$ cat src/rtl/ac_gr_pkg.sv
// ac_gr_pkg: shared types, thresholds and k helper for the AC-level Golomb-Rice scheduler
package ac_gr_pkg;
    typedef enum logic [1:0] {IDLE, RUN, DRAIN} state_t;
    localparam int K_T1      = 2;
    localparam int K_T2      = 4;
    localparam int K_MAX_DEF = 2;
    typedef struct packed {
        logic [31:0] code;
        logic [5:0]  len;
        logic        last;
    } fifo_entry_t;
    function automatic logic [2:0] k_from_prev(input logic [31:0] prev_abs, input logic [2:0] k_max);
        logic [2:0] k;
        k = (prev_abs >= 32'(K_T2)) ? 3'd2 : (prev_abs >= 32'(K_T1)) ? 3'd1 : 3'd0;
        return (k > k_max) ? k_max : k;
    endfunction
endpackage

$ cat src/rtl/ac_gr_out_fifo.sv
// ac_gr_out_fifo: register-based sync FIFO with simultaneous push/pop and occupancy count
module ac_gr_out_fifo
    import ac_gr_pkg::*;
#(
    parameter int DEPTH = 4
) (
    input  logic                     clk,
    input  logic                     reset_n,
    input  logic                     i_push,
    input  fifo_entry_t              i_din,
    input  logic                     i_pop,
    output fifo_entry_t              o_head,
    output logic [$clog2(DEPTH):0]   o_count
);
    localparam int AW = $clog2(DEPTH);
    fifo_entry_t     r_mem [DEPTH];
    logic [AW-1:0]   r_wr, r_rd;
    logic [AW:0]     r_cnt;
    // storage and pointers; the caller never pushes into a full FIFO or pops an empty one
    always_ff @(posedge clk or negedge reset_n) begin
        if (!reset_n) begin
            for (int i = 0; i < DEPTH; i++) r_mem[i] <= '0;
            r_wr  <= '0;
            r_rd  <= '0;
            r_cnt <= '0;
        end else begin
            if (i_push) r_mem[r_wr] <= i_din;
            r_wr  <= r_wr + AW'(i_push);
            r_rd  <= r_rd + AW'(i_pop);
            r_cnt <= r_cnt + (AW+1)'(i_push) - (AW+1)'(i_pop);
        end
    end
    assign o_head  = r_mem[r_rd];
    assign o_count = r_cnt;
endmodule

$ cat src/rtl/ac_level_gr_scheduler.sv
// ac_level_gr_scheduler: issues signed AC levels to a Golomb-Rice unit with adaptive k and buffers codewords
module ac_level_gr_scheduler
    import ac_gr_pkg::*;
#(
    parameter int LVL_W      = 16,
    parameter int K_MAX      = K_MAX_DEF,
    parameter int GR_LAT     = 2,
    parameter int FIFO_DEPTH = 4,
    parameter int MAX_COEF   = 63
) (
    input  logic             clk,
    input  logic             reset_n,
    input  logic             s_valid,
    output logic             s_ready,
    input  logic [LVL_W-1:0] s_level,
    input  logic             s_last,
    output logic [2:0]       gr_k,
    output logic [31:0]      gr_val,
    output logic             gr_is_ac,
    output logic             gr_is_minus_n,
    input  logic [31:0]      gr_sum_n,
    input  logic [31:0]      gr_cw_len,
    output logic             m_valid,
    input  logic             m_ready,
    output logic [31:0]      m_code,
    output logic [5:0]       m_len,
    output logic             m_last,
    output logic             blk_done,
    output logic             err
);
    localparam int FW = $clog2(FIFO_DEPTH) + 1;
    localparam int CW = $clog2(MAX_COEF + 2);
    state_t            r_state, w_state_nxt;
    logic              r_s_ready, r_err, r_blk_done, r_iss_v, r_iss_l;
    logic [LVL_W:0]    r_prev_abs, w_sx, w_abs, w_val;
    logic [CW-1:0]     r_coef;
    logic [FW-1:0]     r_inflight, w_inflight_nxt, w_cnt, w_cnt_nxt;
    logic [GR_LAT-1:0] r_pipe_v, r_pipe_l;
    logic              w_acc, w_zero, w_iss, w_force, w_last, w_push, w_pop, w_len_ovf, w_ready_nxt;
    logic [2:0]        w_k;
    fifo_entry_t       w_entry, w_head;
    // accept/issue decode, magnitude with one extra bit so the most negative level fits, next-state and credit
    always_comb begin
        w_acc          = s_valid && r_s_ready;
        w_zero         = s_level == '0;
        w_iss          = w_acc && !w_zero;
        w_force        = w_iss && !s_last && r_coef == CW'(MAX_COEF);
        w_last         = w_iss && (s_last || w_force);
        w_sx           = {s_level[LVL_W-1], s_level};
        w_abs          = w_sx[LVL_W] ? ~w_sx + (LVL_W+1)'(1) : w_sx;
        w_val          = w_abs - (LVL_W+1)'(1);
        w_k            = k_from_prev(32'(r_prev_abs), 3'(K_MAX));
        w_push         = r_pipe_v[GR_LAT-1];
        w_pop          = m_valid && m_ready;
        w_len_ovf      = gr_cw_len > 32'd63;
        w_entry        = '{code: gr_sum_n, len: w_len_ovf ? 6'd63 : gr_cw_len[5:0], last: r_pipe_l[GR_LAT-1]};
        w_inflight_nxt = r_inflight + FW'(w_iss) - FW'(w_push);
        w_cnt_nxt      = w_cnt + FW'(w_push) - FW'(w_pop);
        w_state_nxt    = (r_state == DRAIN) ? ((w_pop && w_head.last && r_inflight == '0) ? IDLE : DRAIN)
                       : w_last ? DRAIN : w_iss ? RUN : r_state;
        w_ready_nxt    = (w_state_nxt != DRAIN) &&
                         ({1'b0, w_cnt_nxt} + {1'b0, w_inflight_nxt} < (FW+1)'(FIFO_DEPTH));
    end
    // FSM state register
    always_ff @(posedge clk or negedge reset_n) begin
        if (!reset_n) r_state <= IDLE;
        else r_state <= w_state_nxt;
    end
    // block bookkeeping: credit-based ready, k history, coefficient count, sticky error, done pulse
    always_ff @(posedge clk or negedge reset_n) begin
        if (!reset_n) begin
            r_s_ready  <= 1'b0;
            r_prev_abs <= (LVL_W+1)'(1);
            r_coef     <= '0;
            r_inflight <= '0;
            r_err      <= 1'b0;
            r_blk_done <= 1'b0;
        end else begin
            r_s_ready  <= w_ready_nxt;
            r_prev_abs <= w_last ? (LVL_W+1)'(1) : w_iss ? w_abs : r_prev_abs;
            r_coef     <= w_last ? '0 : w_iss ? r_coef + CW'(1) : r_coef;
            r_inflight <= w_inflight_nxt;
            r_err      <= r_err || (w_acc && w_zero) || w_force || (w_push && w_len_ovf);
            r_blk_done <= w_pop && w_head.last;
        end
    end
    // issue register toward the GR unit; idle cycles present val=0 with an empty tag
    always_ff @(posedge clk or negedge reset_n) begin
        if (!reset_n) begin
            gr_k          <= 3'd0;
            gr_val        <= 32'd0;
            gr_is_minus_n <= 1'b0;
            r_iss_v       <= 1'b0;
            r_iss_l       <= 1'b0;
        end else begin
            gr_k          <= w_iss ? w_k : 3'd0;
            gr_val        <= w_iss ? 32'(w_val) : 32'd0;
            gr_is_minus_n <= w_iss && w_sx[LVL_W];
            r_iss_v       <= w_iss;
            r_iss_l       <= w_last;
        end
    end
    // tag pipe tracking which GR result cycles belong to issued levels
    always_ff @(posedge clk or negedge reset_n) begin
        if (!reset_n) begin
            r_pipe_v <= '0;
            r_pipe_l <= '0;
        end else begin
            r_pipe_v <= GR_LAT'({r_pipe_v, r_iss_v});
            r_pipe_l <= GR_LAT'({r_pipe_l, r_iss_l});
        end
    end
    ac_gr_out_fifo #(.DEPTH(FIFO_DEPTH)) u_fifo (
        .clk     (clk),
        .reset_n (reset_n),
        .i_push  (w_push),
        .i_din   (w_entry),
        .i_pop   (w_pop),
        .o_head  (w_head),
        .o_count (w_cnt)
    );
    assign s_ready  = r_s_ready;
    assign gr_is_ac = 1'b1;
    assign m_valid  = w_cnt != '0;
    assign m_code   = w_head.code;
    assign m_len    = w_head.len;
    assign m_last   = w_head.last;
    assign blk_done = r_blk_done;
    assign err      = r_err;
endmodule

$ cat config.mk
export PLATFORM = asap7
export DESIGN_NAME = ac_level_gr_scheduler
export DESIGN_NICKNAME = d
export VERILOG_FILES = /design/src/rtl/ac_gr_pkg.sv /design/src/rtl/ac_gr_out_fifo.sv /design/src/rtl/ac_level_gr_scheduler.sv
export SDC_FILE = /design/constraint.sdc
export NUM_CORES = 1
export LEC_CHECK = 0
export ABC_CLOCK_PERIOD_IN_PS = 730
export BUFFER_PORTS_ARGS = -buffer_cell BUFx2_ASAP7_75t_R
export CORE_MARGIN = 1.2
export CORE_UTILIZATION = 35
export CORNER = BC
export CTS_CLUSTER_SIZE = 20
export DETAILED_ROUTE_END_ITERATION = 6
export GPL_TIMING_DRIVEN = 0
export SLEW_MARGIN = 10
export SYNTH_ARGS = -nofsm -noshare
export SYNTH_HDL_FRONTEND = slang
export SYNTH_HIERARCHICAL = 1
export SYNTH_MINIMUM_KEEP_SIZE = 0
export SYNTH_SLANG_ARGS = --single-unit
$ cat constraint.sdc
# times in ps, capacitances in fF
create_clock -name clk -period 730 [get_ports clk]
set_input_delay 36.5 -clock clk [delete_from_list [all_inputs] [get_ports clk]]
set_output_delay 36.5 -clock clk [all_outputs]
set_load 2 [all_outputs]
==> Implementation_results.wiki, run 1 <==
{| class="wikitable"
! Metric !! Value
|-
| Routability Congestion || around 0.56
|-
| Die Area || 606 µm²
|-
| Final WL || 4360 µm
|-
| Number of max-capacitance violations reported || 0
|-
| Kind of path behind the tightest hold check || in -> async
|-
| Synth Warn # || 33
|-
| Clock period minus final worst setup slack || about 280 ps
|-
| Wire length of the first global-routing pass || about 6600 µm
|-
| Async set-or-reset flop fraction in the synthesized netlist || 1.00
|-
| Antenna-violating nets left || 0
|-
| Final period util || 0.382
|-
| Syn-to-layout area delta || 21.0%
|-
| Placement Rows || between 80 and 90
|-
| Iter 0 DRT Violations || between 300 and 400
|-
| Highest fanout seen on the critical path || 10
|-
| TritonCTS clock tree || built
|-
| Max-slew violation count || 0
|-
| Clock sink count || 217
|-
| Overall Global Routing Usage || 0.0840
|-
| Cell taking the most area after synthesis || DFFASRHQNx1_ASAP7_75t_R
|-
| Worst-Skew Late Latency || ~64 ps
|-
| Height of the chip || between 20 and 25 µm
|-
| Clock transition at path regs || around 13 ps
|-
| Starting density of the core || 0.357
|-
| Worst Path Arrival || around 240 ps
|-
| Pwr/cell area || about 5800 nW/µm²
|-
| Cts bufs inserted || 15
|-
| Overall overflow remaining after global route || 0
|-
| Core area || just under 500 µm²
|-
| Number of inserted diodes || 0
|-
| Count of endpoints failing hold in the final timing report || 0
|-
| Run status || completed
|-
| Relative slew slack || 0.571
|-
| Count of pins on the block boundary || about 170
|-
| Routed wirelength normalized by instance count || ~2.4 µm
|-
| Syn avg cell area || 0.141 µm²
|-
| Die W || ~25 µm
|-
| Cells after Synth || between 1000 and 1500
|-
| Iteration count of the initial detailed-routing pass || 4
|-
| Area share of the largest cell type after synthesis || 0.476
|-
| Peak supply drop || around 0.002 V
|-
| Worst-margin pin slew || roughly 140 ps
|-
| Synth area leaders || DFFASRHQNx1_ASAP7_75t_R 48%, OA21x2_ASAP7_75t_R 8.6%, AO21x1_ASAP7_75t_R 4.7%
|-
| Unrepaired setup endpoints after global routing || false
|-
| Largest net degree at the start of global routing || 79
|-
| Synth cell types || 36
|-
| Ratio of cells with drive above 1 in the final layout || 0.375
|-
| Type of the setup path with the least slack || reg -> out
|-
| Total of endpoints with negative setup slack in the final report || 0
|-
| Vias post-DR || between 10000 and 15000
|-
| M3 Routed Length || 2140 µm
|-
| Category of the worst setup path capture point || primary output
|-
| Vias in the first global route || about 12000
|-
| CTS Root Cell || BUFx8_ASAP7_75t_R
|-
| Maximum level of the CTS H-tree || 1
|-
| Max Fclk || roughly 3.6 GHz
|-
| Synth Flop Type || DFFASRHQNx1_ASAP7_75t_R
|-
| M2 Wirelength || ~1700 µm
|-
| Total power || 0.00121 W
|-
| Total Neg Setup Slack || 0 ps
|-
| Cell area after technology mapping || between 150 and 200 µm²
|-
| Nets || around 1800
|-
| Number of input and output port buffers inserted || between 100 and 150
|-
| M4 wire len || approximately 420 µm
|-
| Launching element type of the critical path || flop
|-
| Sequential-to-total area share from yosys stat || 0.476
|-
| Leakage dissipation || 117 nW
|-
| Via-per-instance ratio || about 7
|-
| Flops & latches, synth || 217
|-
| Layout Skew || 6.68 ps
|-
| Number of buffers inserted to repair setup after CTS || 0
|-
| Critical path data required time || between 600 and 700 ps
|-
| Remaining routing DRC violations || 0
|-
| Estimated wirelength of the detail-placed design || a little over 3000 µm
|-
| Buffers from clock root to sink, at most || 3
|}
routing by layer:
layer | up-vias | track usage | part of all wire
M7 | - | 0 | 0
M6 | 0 | 0 | 0
M5 | 0 | 0.0136 | 0.022
M4 | 90 | 0.0231 | 0.096
M3 | 799 | 0.172 | 0.49
M2 | 7312 | 0.201 | 0.39
M1 | 4753 | - | -
registers in the layout (all words and copies together) (netlist names):
name            cells
u_fifo/r_wr         2
s_ready             1
gr_val             15
r_prev_abs         15
u_fifo/r_mem      156
r_pipe_l            2
r_iss_v             1
u_fifo/o_count      3
u_fifo/r_rd         2
r_state             2
r_coef              7
r_inflight          3
blk_done            1
err                 1
r_pipe_v            2
gr_is_minus_n       1
r_iss_l             1
gr_k                2
Yosys cell counts (2+ instances only):
library cell               n
OA211x2_ASAP7_75t_R       41
XOR2x2_ASAP7_75t_R         2
AO21x1_ASAP7_75t_R        93
AND2x2_ASAP7_75t_R        20
OR2x2_ASAP7_75t_R         11
OAI21x1_ASAP7_75t_R        7
OAI22x1_ASAP7_75t_R       16
XNOR2x2_ASAP7_75t_R       30
OA21x2_ASAP7_75t_R       145
BUFx3_ASAP7_75t_R         16
AND3x1_ASAP7_75t_R        17
AO221x1_ASAP7_75t_R        3
AOI22x1_ASAP7_75t_R        2
INVx3_ASAP7_75t_R          2
TIEHIx1_ASAP7_75t_R        2
NOR2x1_ASAP7_75t_R        52
OR3x1_ASAP7_75t_R         48
AOI21x1_ASAP7_75t_R       10
FAx1_ASAP7_75t_R           2
OR4x1_ASAP7_75t_R         44
INVx1_ASAP7_75t_R        162
AND4x1_ASAP7_75t_R        47
AO21x2_ASAP7_75t_R        30
BUFx6f_ASAP7_75t_R        14
NAND2x1_ASAP7_75t_R       87
OR5x1_ASAP7_75t_R          8
DFFASRHQNx1_ASAP7_75t_R  217
BUFx2_ASAP7_75t_R         88
timing repair:
action	CTS	global route
resized for setup	0	0
endpoints found under the hold margin	101	2
hold buffers	63	2
power breakdown:
group          switching, W  internal, W
Sequential       0.00000648     0.000275
Clock              0.000164     0.000194
Combinational      0.000293     0.000275
cell families after synthesis:
logic type | Yosys count | share of synthesized area
AOI/OAI and AO/OA | 348 | 0.208
and+or+nand+nor | 337 | 0.181
buffers and inverters | 285 | 0.101
DFF | 217 | 0.476
xor gates and xnor gates | 32 | 0.0297
other | 3 | 0.000760
adders and majority gates | 2 | 0.00236
final cells by class:
type                            count  area, µm²
Clock buffer                       19       5.03
Buffer                            120       10.2
Multi-Input combinational cell    719       72.8
Timing Repair Buffer              208       16.0
Inverter                          165       7.29
Tie cell                          236       10.3
Sequential cell                   217       82.3
Fill cell                        2496        275
Clock inverter                      2      0.394
Tap cell                          162       4.72
layout by cell type, fill, tap and decap left out, types with 2 or more instances in the layout:
cell type / instances
BUFx8_ASAP7_75t_R: 5
XNOR2x2_ASAP7_75t_R: 30
AND4x1_ASAP7_75t_R: 47
FAx1_ASAP7_75t_R: 2
OA211x2_ASAP7_75t_R: 41
OR5x1_ASAP7_75t_R: 8
OAI22x1_ASAP7_75t_R: 16
OR4x1_ASAP7_75t_R: 44
BUFx2_ASAP7_75t_R: 293
XOR2x2_ASAP7_75t_R: 2
OAI21x1_ASAP7_75t_R: 7
AND2x2_ASAP7_75t_R: 20
AO21x1_ASAP7_75t_R: 93
DFFASRHQNx1_ASAP7_75t_R: 217
TIEHIx1_ASAP7_75t_R: 218
BUFx16f_ASAP7_75t_R: 15
AOI22x1_ASAP7_75t_R: 2
AO221x1_ASAP7_75t_R: 3
NOR2x1_ASAP7_75t_R: 52
AOI21x1_ASAP7_75t_R: 10
OR2x2_ASAP7_75t_R: 11
OR3x1_ASAP7_75t_R: 48
BUFx3_ASAP7_75t_R: 16
OA21x2_ASAP7_75t_R: 145
AO21x2_ASAP7_75t_R: 30
AND3x1_ASAP7_75t_R: 17
INVx3_ASAP7_75t_R: 3
BUFx6f_ASAP7_75t_R: 14
INVx1_ASAP7_75t_R: 162
TIELOx1_ASAP7_75t_R: 18
NAND2x1_ASAP7_75t_R: 87
through the flow:
stage | utilization | setup slack (ps) | hold WS [ps] | area (µm²) | cells
5_1_grt | 0.432 | 445 | 0.939 | 209 | 1848
6_report | 0.432 | 451 | 1.29 | 209 | 1848
3_3_place_gp | 0.409 | 392 | 31.0 | 198 | 1759
3_5_place_dp | 0.411 | 457 | 31.2 | 199 | 1762
4_1_cts | 0.431 | 454 | 0.149 | 209 | 1846
2_1_floorplan | - | 473 | 19.6 | 183 | 1457
critical path, cell delays in order (launching register included):
cell                     delay (ps)
DFFASRHQNx1_ASAP7_75t_R          55
INVx1_ASAP7_75t_R                18
BUFx2_ASAP7_75t_R                30
BUFx2_ASAP7_75t_R                32
AO21x1_ASAP7_75t_R               25
BUFx2_ASAP7_75t_R                18
worst paths after layout:
path / slack [ps] / from / cells past startpoint / endpoint
worst max-delay path: 451 / u_fifo/r_rd[0] / 5 / m_code[26]
worst min-delay path: 1 / reset_n / 3 / u_fifo/r_mem[66]
worst max register to register: 459 / u_fifo/o_count[0] / 10 / s_ready
worst min register to register: 27 / r_iss_v / 1 / r_pipe_v[0]
max in group asynchronous: 675 / reset_n / 3 / s_ready
min in group clk: 2 / gr_sum_n[26] / 3 / u_fifo/r_mem[150]
No activity file was read; power rests on OpenSTA's default activity.
==> run 2: changes to the inputs <==
--- a/config.mk
+++ b/config.mk
@@ -5,7 +5,7 @@
 export SDC_FILE = /design/constraint.sdc
 export NUM_CORES = 1
 export LEC_CHECK = 0
-export ABC_CLOCK_PERIOD_IN_PS = 730
+export ABC_CLOCK_PERIOD_IN_PS = 270
 export BUFFER_PORTS_ARGS = -buffer_cell BUFx2_ASAP7_75t_R
 export CORE_MARGIN = 1.2
 export CORE_UTILIZATION = 35
==> constraint.sdc (replaced) <==
# times in ps, capacitances in fF
create_clock -name clk -period 270 [get_ports clk]
set_input_delay 13.5 -clock clk [delete_from_list [all_inputs] [get_ports clk]]
set_output_delay 13.5 -clock clk [all_outputs]
set_load 2 [all_outputs]
==> Implementation_results.wiki, run 2 (synthesis results as in run 1) <==
{| class="wikitable"
! Metric !! Value
|-
| Die Area || between 600 and 700 µm²
|-
| Leakage dissipation || roughly 120 nW
|-
| Via-per-instance ratio || 6.83
|-
| Vias post-DR || 13600
|-
| Number of flip-flops in the largest register || between 150 and 200
|-
| Estimated wirelength of the detail-placed design || around 3000 µm
|-
| Maximum level of the CTS H-tree || 1
|-
| Clock sink count || 217
|-
| Routed wirelength normalized by instance count || 2.29 µm
|-
| Overall overflow remaining after global route || 0
|-
| Number of inserted diodes || 0
|-
| Relative slew slack || 0.573
|-
| Worst-margin pin slew || roughly 140 ps
|-
| Type of the setup path with the least slack || reg -> reg
|-
| Most used cell along the critical path || XNOR2x2_ASAP7_75t_R
|-
| Ratio of cells with drive above 1 in the final layout || 0.424
|-
| Max Fclk || about 3.8 GHz
|-
| Largest stage delay, worst path || about 50 ps
|-
| Total cell area at the placement stage || between 150 and 200 µm²
|-
| Part of the power in combinational logic || 0.479
|-
| Number of standard cells in the final layout excluding fillers || between 1500 and 2000
|-
| Overall Global Routing Usage || 0.0879
|-
| Cell breakdown of the critical path || INVx2 > OR3x1 > BUFx2 > AND2x2 > NAND2x1 > FAx1 > XNOR2x2 > XNOR2x2 > OA21x2 > AND5x2
|-
| Switching share of power || 0.382
|-
| Register ranked first by flip-flop count || u_fifo/r_mem
|-
| Total Neg Setup Slack || 0 ps
|-
| Number of max-capacitance violations reported || 0
|-
| Clock transition at path regs || about 12 ps
|-
| Total of endpoints with negative setup slack in the final report || 0
|-
| Critical path buffer and inverter count || 2
|-
| Height of the chip || about 25 µm
|-
| Placement Rows || between 80 and 90
|-
| Number of input and output port buffers inserted || 140
|-
| Syn-to-layout area delta || 26.9%
|-
| Final period util || 0.976
|-
| Peak supply drop || 0.00535 V
|-
| Post-Place Cells || ~1800
|-
| Launching element type of the critical path || flop
|-
| Finished Cell Area || about 220 µm²
|-
| Kind of path behind the tightest hold check || in -> async
|-
| Family of cells with the greatest summed delay on the critical path || simple AND/OR/NAND/NOR gates
|-
| Violations in the final reports || negative hold slack
|-
| Cts bufs inserted || 15
|-
| Sequential share of power || 0.229
|-
| Highest fanout seen on the critical path || 5
|-
| Iteration count of the initial detailed-routing pass || 4
|-
| Max-slew violation count || 0
|-
| Switching power || 0.00127 W
|-
| Pwr/cell area || 15100 nW/µm²
|-
| Routability Congestion || 0.562
|-
| Buffers from clock root to sink, at most || 3
|-
| Iter 0 DRT Violations || ~350
|-
| Worst Path Arrival || roughly 310 ps
|-
| Final WL || between 4000 and 5000 µm
|-
| Wire length of the first global-routing pass || roughly 6900 µm
|-
| Count of endpoints failing hold in the final timing report || 1
|-
| Commonest cells after routing, fill and taps aside || 430 x BUFx2_ASAP7_75t_R, 218 x TIEHIx1_ASAP7_75t_R, 217 x DFFASRHQNx1_ASAP7_75t_R, 161 x INVx1_ASAP7_75t_R, 145 x OA21x2_ASAP7_75t_R
|-
| Unrepaired setup endpoints after global routing || false
|-
| Leading registers by flop count || u_fifo/r_mem: 156 flops, gr_val: 15 flops, r_prev_abs: 15 flops
|-
| Largest net degree at the start of global routing || 79
|-
| Run status || finished, violations left
|-
| TritonCTS clock tree || built
|-
| Core area || between 400 and 500 µm²
|-
| CTS Root Cell || BUFx8_ASAP7_75t_R
|-
| Category of the worst setup path capture point || flop
|-
| Count of pins on the block boundary || 165
|-
| Remaining routing DRC violations || 0
|-
| Antenna-violating nets left || 0
|-
| Hold_ws || -0.0963 ps
|-
| Nets || ~1900
|-
| Starting density of the core || 0.357
|-
| Vias in the first global route || 12600
|-
| Slowest cell on crit path || DFFASRHQNx1_ASAP7_75t_R
|-
| Most common library cell in the layout ignoring fill and taps || BUFx2_ASAP7_75t_R
|-
| Clock period minus final worst setup slack || around 260 ps
|-
| Share of total power in the clock network || 0.291
|-
| Die W || about 25 µm
|-
| Worst-Skew Late Latency || 64 ps
|-
| Layout Skew || about 6.0 ps
|-
| Critical path data required time || 317 ps
|-
| Internal power consumption || 0.00205 W
|}
==> run 2: through the flow <==
step / setup WS (ps) / utilization / hold slack (ps) / total power (W)
final: 6.38 / 0.453 / -0.0963 / 0.00332
after floorplan: 15.3 / - / -3.40 / 0.00188
after global placement: -45.0 / 0.409 / 27.9 / 0.00229
after global routing: 2.10 / 0.453 / 0.317 / 0.00343
after CTS: 0.404 / 0.452 / 0.00619 / 0.00332
after detailed placement: 4.36 / 0.411 / 19.8 / 0.00230
==> run 2: final timing paths <==
check | endpoint | slack, ps | cells past startpoint | from
worst max-delay path | s_ready | 6 | 10 | u_fifo/o_count[0]
worst min-delay path | u_fifo/r_mem[31] | -0.1 | 5 | reset_n
worst max register to register | s_ready | 6 | 10 | u_fifo/o_count[0]
worst min register to register | r_pipe_v[0] | 28 | 1 | r_iss_v
max in group asynchronous | u_fifo/r_mem[41] | 165 | 6 | reset_n
min in group clk | u_fifo/r_mem[116] | 3 | 5 | gr_sum_n[31]
==> run 2: worst reg2reg max path: stages (launching register included) <==
cell                     delay (ps)
DFFASRHQNx1_ASAP7_75t_R          50
INVx2_ASAP7_75t_R                13
OR3x1_ASAP7_75t_R                22
BUFx2_ASAP7_75t_R                18
AND2x2_ASAP7_75t_R               24
NAND2x1_ASAP7_75t_R              16
FAx1_ASAP7_75t_R                 19
XNOR2x2_ASAP7_75t_R              24
XNOR2x2_ASAP7_75t_R              20
OA21x2_ASAP7_75t_R               17
AND5x2_ASAP7_75t_R               27
==> run 2: power groups by stage <==
stage | clock network (W) | logic (W) | registers (W)
6_report | 0.000966 | 0.00159 | 0.000760
5_1_grt | 0.00102 | 0.00166 | 0.000760
4_1_cts | 0.000979 | 0.00158 | 0.000761
3_5_place_dp | 0 | 0.00152 | 0.000777
3_3_place_gp | 0 | 0.00151 | 0.000781
2_1_floorplan | 0 | 0.00110 | 0.000774
==> run 2: final cells by class <==
cell class,count,area (µm²)
Multi-Input combinational cell,719,72.8
Sequential cell,217,82.3
Inverter,165,7.30
Tie cell,236,10.3
Fill cell,2549,265
Clock inverter,2,0.394
Timing Repair Buffer,348,26.2
Buffer,120,10.2
Clock buffer,19,5.03
Tap cell,162,4.72
==> run 2: layer usage <==
layer	part of all wire	routed length (µm)	GRT usage	vias up
M1	-	-	-	5033
M2	0.39	1770	0.208	7653
M3	0.50	2270	0.185	802
M4	0.092	419	0.0214	87
M5	0.022	98	0.0136	0
M6	0	0	0	0
M7	0	0	0	-
==> run 2: what timing repair did <==
item | CTS | global route
hold buffers | 201 | 1
hold endpoints to repair | 352 | 1
setup buffers | 0 | 3
gates resized for setup | 0 | 1
endpoints found under the setup margin | 0 | 1
==> run 3: changes to the inputs <==
--- a/config.mk
+++ b/config.mk
@@ -8,7 +8,7 @@
 export ABC_CLOCK_PERIOD_IN_PS = 270
 export BUFFER_PORTS_ARGS = -buffer_cell BUFx2_ASAP7_75t_R
 export CORE_MARGIN = 1.2
-export CORE_UTILIZATION = 35
+export CORE_UTILIZATION = 30
 export CORNER = BC
 export CTS_CLUSTER_SIZE = 20
 export DETAILED_ROUTE_END_ITERATION = 6
==> Implementation_results.wiki, run 3 (synthesis results as in run 1) <==
{| class="wikitable"
! Metric !! Value
|-
| Run status || completed
|-
| Max-slew violation count || 0
|-
| Syn-to-layout area delta || 26.7%
|-
| Clock period minus final worst setup slack || about 260 ps
|-
| Max Fclk || about 3.8 GHz
|-
| Iteration count of the initial detailed-routing pass || 4
|-
| Clock transition at path regs || roughly 14 ps
|-
| Largest net degree at the start of global routing || 66
|-
| Worst Path Arrival || 311 ps
|-
| Highest routed metal layer || M5
|-
| Height of the chip || 26.4 µm
|-
| Maximum level of the CTS H-tree || 1
|-
| End point of the worst hold path || u_fifo/r_mem[104]
|-
| Peak supply drop || slightly below 0.007 V
|-
| Leakage dissipation || between 100 and 150 nW
|-
| Reg-to-Reg End || s_ready
|-
| M4 wire len || 437 µm
|-
| Number of flip-flops in the largest register || between 150 and 200
|-
| Die Area || between 600 and 700 µm²
|-
| Startpoint of the lowest-slack hold path || gr_sum_n[19]
|-
| Launching element type of the critical path || flop
|-
| Total Neg Setup Slack || 0 ps
|-
| Cts bufs inserted || 14
|-
| M2 Wirelength || approximately 1700 µm
|-
| Reg2reg setup slack || 7 ps
|-
| DP Worst Slack || a little under 7 ps
|-
| Number of inserted diodes || 0
|-
| M3 Routed Length || 2290 µm
|-
| Pwr/cell area || roughly 15000 nW/µm²
|-
| Leading registers by flop count || u_fifo/r_mem: 156 flops, gr_val: 15 flops, r_prev_abs: 15 flops
|-
| Total power || approximately 0.0032 W
|-
| Worst-Skew Late Latency || roughly 65 ps
|-
| Reg-to-reg critical path startpoint || u_fifo/o_count[1]
|-
| Critical path data required time || around 320 ps
|-
| Iter 0 DRT Violations || roughly 300
|-
| Multi-input logic area || approximately 73 µm²
|-
| Slowest cell on crit path || DFFASRHQNx1_ASAP7_75t_R
|-
| Overall Global Routing Usage || 0.0775
|-
| Most common library cell in the layout ignoring fill and taps || BUFx2_ASAP7_75t_R
|-
| Unrepaired setup endpoints after global routing || false
|-
| Utilization of the core after routing || 0.385
|-
| CP startpoint || u_fifo/o_count[1]
|-
| Die W || approximately 26 µm
|-
| Type of the setup path with the least slack || reg -> reg
|-
| Remaining routing DRC violations || 0
|-
| Layout Skew || just under 7 ps
|-
| Post-Place Cells || approximately 1800
|-
| Final WL || about 4600 µm
|-
| Relative slew slack || 0.503
|-
| Final critical-path setup slack || 7.14 ps
|-
| Buffers from clock root to sink, at most || 3
|-
| Critical path buffer and inverter count || 2
|-
| Count of fill cells added during filler insertion || 2762
|-
| Kind of path behind the tightest hold check || in -> reg
|-
| Estimated wirelength of the detail-placed design || about 3100 µm
|-
| Count of pins on the block boundary || ~170
|-
| Number of standard cells in the final layout excluding fillers || approximately 2000
|-
| Largest stage delay, worst path || roughly 53 ps
|-
| Cell breakdown of the critical path || INVx1 > OR3x1 > BUFx2 > AND2x2 > NAND2x1 > FAx1 > XNOR2x2 > XNOR2x2 > OA21x2 > AND5x2
|-
| Count of endpoints failing hold in the final timing report || 0
|-
| Ratio of cells with drive above 1 in the final layout || 0.422
|-
| Commonest cells after routing, fill and taps aside || 432 x BUFx2_ASAP7_75t_R, 218 x TIEHIx1_ASAP7_75t_R, 217 x DFFASRHQNx1_ASAP7_75t_R, 162 x INVx1_ASAP7_75t_R, 145 x OA21x2_ASAP7_75t_R
|-
| Vias post-DR || 13700
|-
| Number of input and output port buffers inserted || 140
|-
| Antenna-violating nets left || 0
|-
| Routability Congestion || around 0.56
|-
| Number of max-capacitance violations reported || 0
|-
| Via-per-instance ratio || 6.87
|-
| Highest fanout seen on the critical path || 5
|-
| Routed wirelength normalized by instance count || approximately 2.3 µm
|-
| Starting density of the core || 0.304
|-
| Final period util || 0.974
|-
| Nets || 1909
|-
| Family of cells with the greatest summed delay on the critical path || simple AND/OR/NAND/NOR gates
|-
| Combined flip-flop and latch cell area || approximately 82 µm²
|-
| Wire length of the first global-routing pass || between 6000 and 7000 µm
|-
| Overall overflow remaining after global route || 0
|-
| Placement Rows || 88
|-
| CTS Root Cell || BUFx8_ASAP7_75t_R
|-
| Worst-margin pin slew || around 160 ps
|-
| Vias in the first global route || between 10000 and 15000
|-
| Count of cells along the worst hold path || 5
|-
| Cells on worst reg2reg path || 10
|-
| TritonCTS clock tree || built
|-
| Category of the worst setup path capture point || flop
|-
| Register ranked first by flip-flop count || u_fifo/r_mem
|-
| Core area || approximately 570 µm²
|-
| Clock sink count || around 220
|-
| Total of endpoints with negative setup slack in the final report || 0
|-
| Most used cell along the critical path || XNOR2x2_ASAP7_75t_R
|}
[run 3: cell types whose count changed in the layout (fill, tap and decap cells not counted)]
cell                   change
BUFx2_ASAP7_75t_R          +2
BUFx3_ASAP7_75t_R          -2
BUFx8_ASAP7_75t_R          -2
CKINVDCx8_ASAP7_75t_R      -1
INVx1_ASAP7_75t_R          +1
INVx2_ASAP7_75t_R          -1
INVx3_ASAP7_75t_R          -1
[run 3: layer usage]
metal / vias up / track usage
M2: 7681 / 0.181
M5: 0 / 0.0127
M1: 5029 / -
M3: 909 / 0.163
M6: 0 / 0
M7: - / 0
M4: 98 / 0.0194
[run 3: layout make-up]
type | count | share of cell area
buffer | 120 | 0.0468
clock buffer | 16 | 0.0210
inverter | 165 | 0.0333
multi-input combinational | 719 | 0.333
sequential | 217 | 0.376
tap | 176 | 0.0234
tie | 236 | 0.0472
timing repair buffer | 349 | 0.120
[run 3: stage by stage]
step / hold WS, ps / cell area [µm²]
2_1_floorplan: -3.40 / 183
4_1_cts: 0.00657 / 219
5_1_grt: 0.845 / 219
3_5_place_dp: 22.9 / 199
3_3_place_gp: 28.2 / 198
6_report: 2.56 / 219
[run 3: worst max-delay path by stage]
stage | to | slack [ps] | cells after the start
after floorplan | s_ready | 15 | 10
after global placement | gr_val[2] | -37 | 1
after detailed placement | s_ready | 7 | 10
after CTS | s_ready | 3 | 10
after global routing | s_ready | 0.3 | 10
final | s_ready | 7 | 10
[run 3: worst reg2reg max path: stages (launching register included)]
cell                     delay (ps)
DFFASRHQNx1_ASAP7_75t_R          53
INVx1_ASAP7_75t_R                13
OR3x1_ASAP7_75t_R                21
BUFx2_ASAP7_75t_R                17
AND2x2_ASAP7_75t_R               22
NAND2x1_ASAP7_75t_R              16
FAx1_ASAP7_75t_R                 18
XNOR2x2_ASAP7_75t_R              24
XNOR2x2_ASAP7_75t_R              20
OA21x2_ASAP7_75t_R               16
AND5x2_ASAP7_75t_R               27
[run 3: what timing repair did]
action                                  4_1_cts  5_1_grt
resized for setup                             0        0
setup buffers                                 0        1
endpoints found under the setup margin        0        1
hold buffers                                204        1
endpoints found under the hold margin       260        1
[run 3: power by group]
group          total [W]  switching [W]  leakage [nW]  internal, W
Combinational    0.00158       0.000803          96.1     0.000776
Clock           0.000910       0.000431          4.60     0.000479
Sequential      0.000758      0.0000148          22.5     0.000743
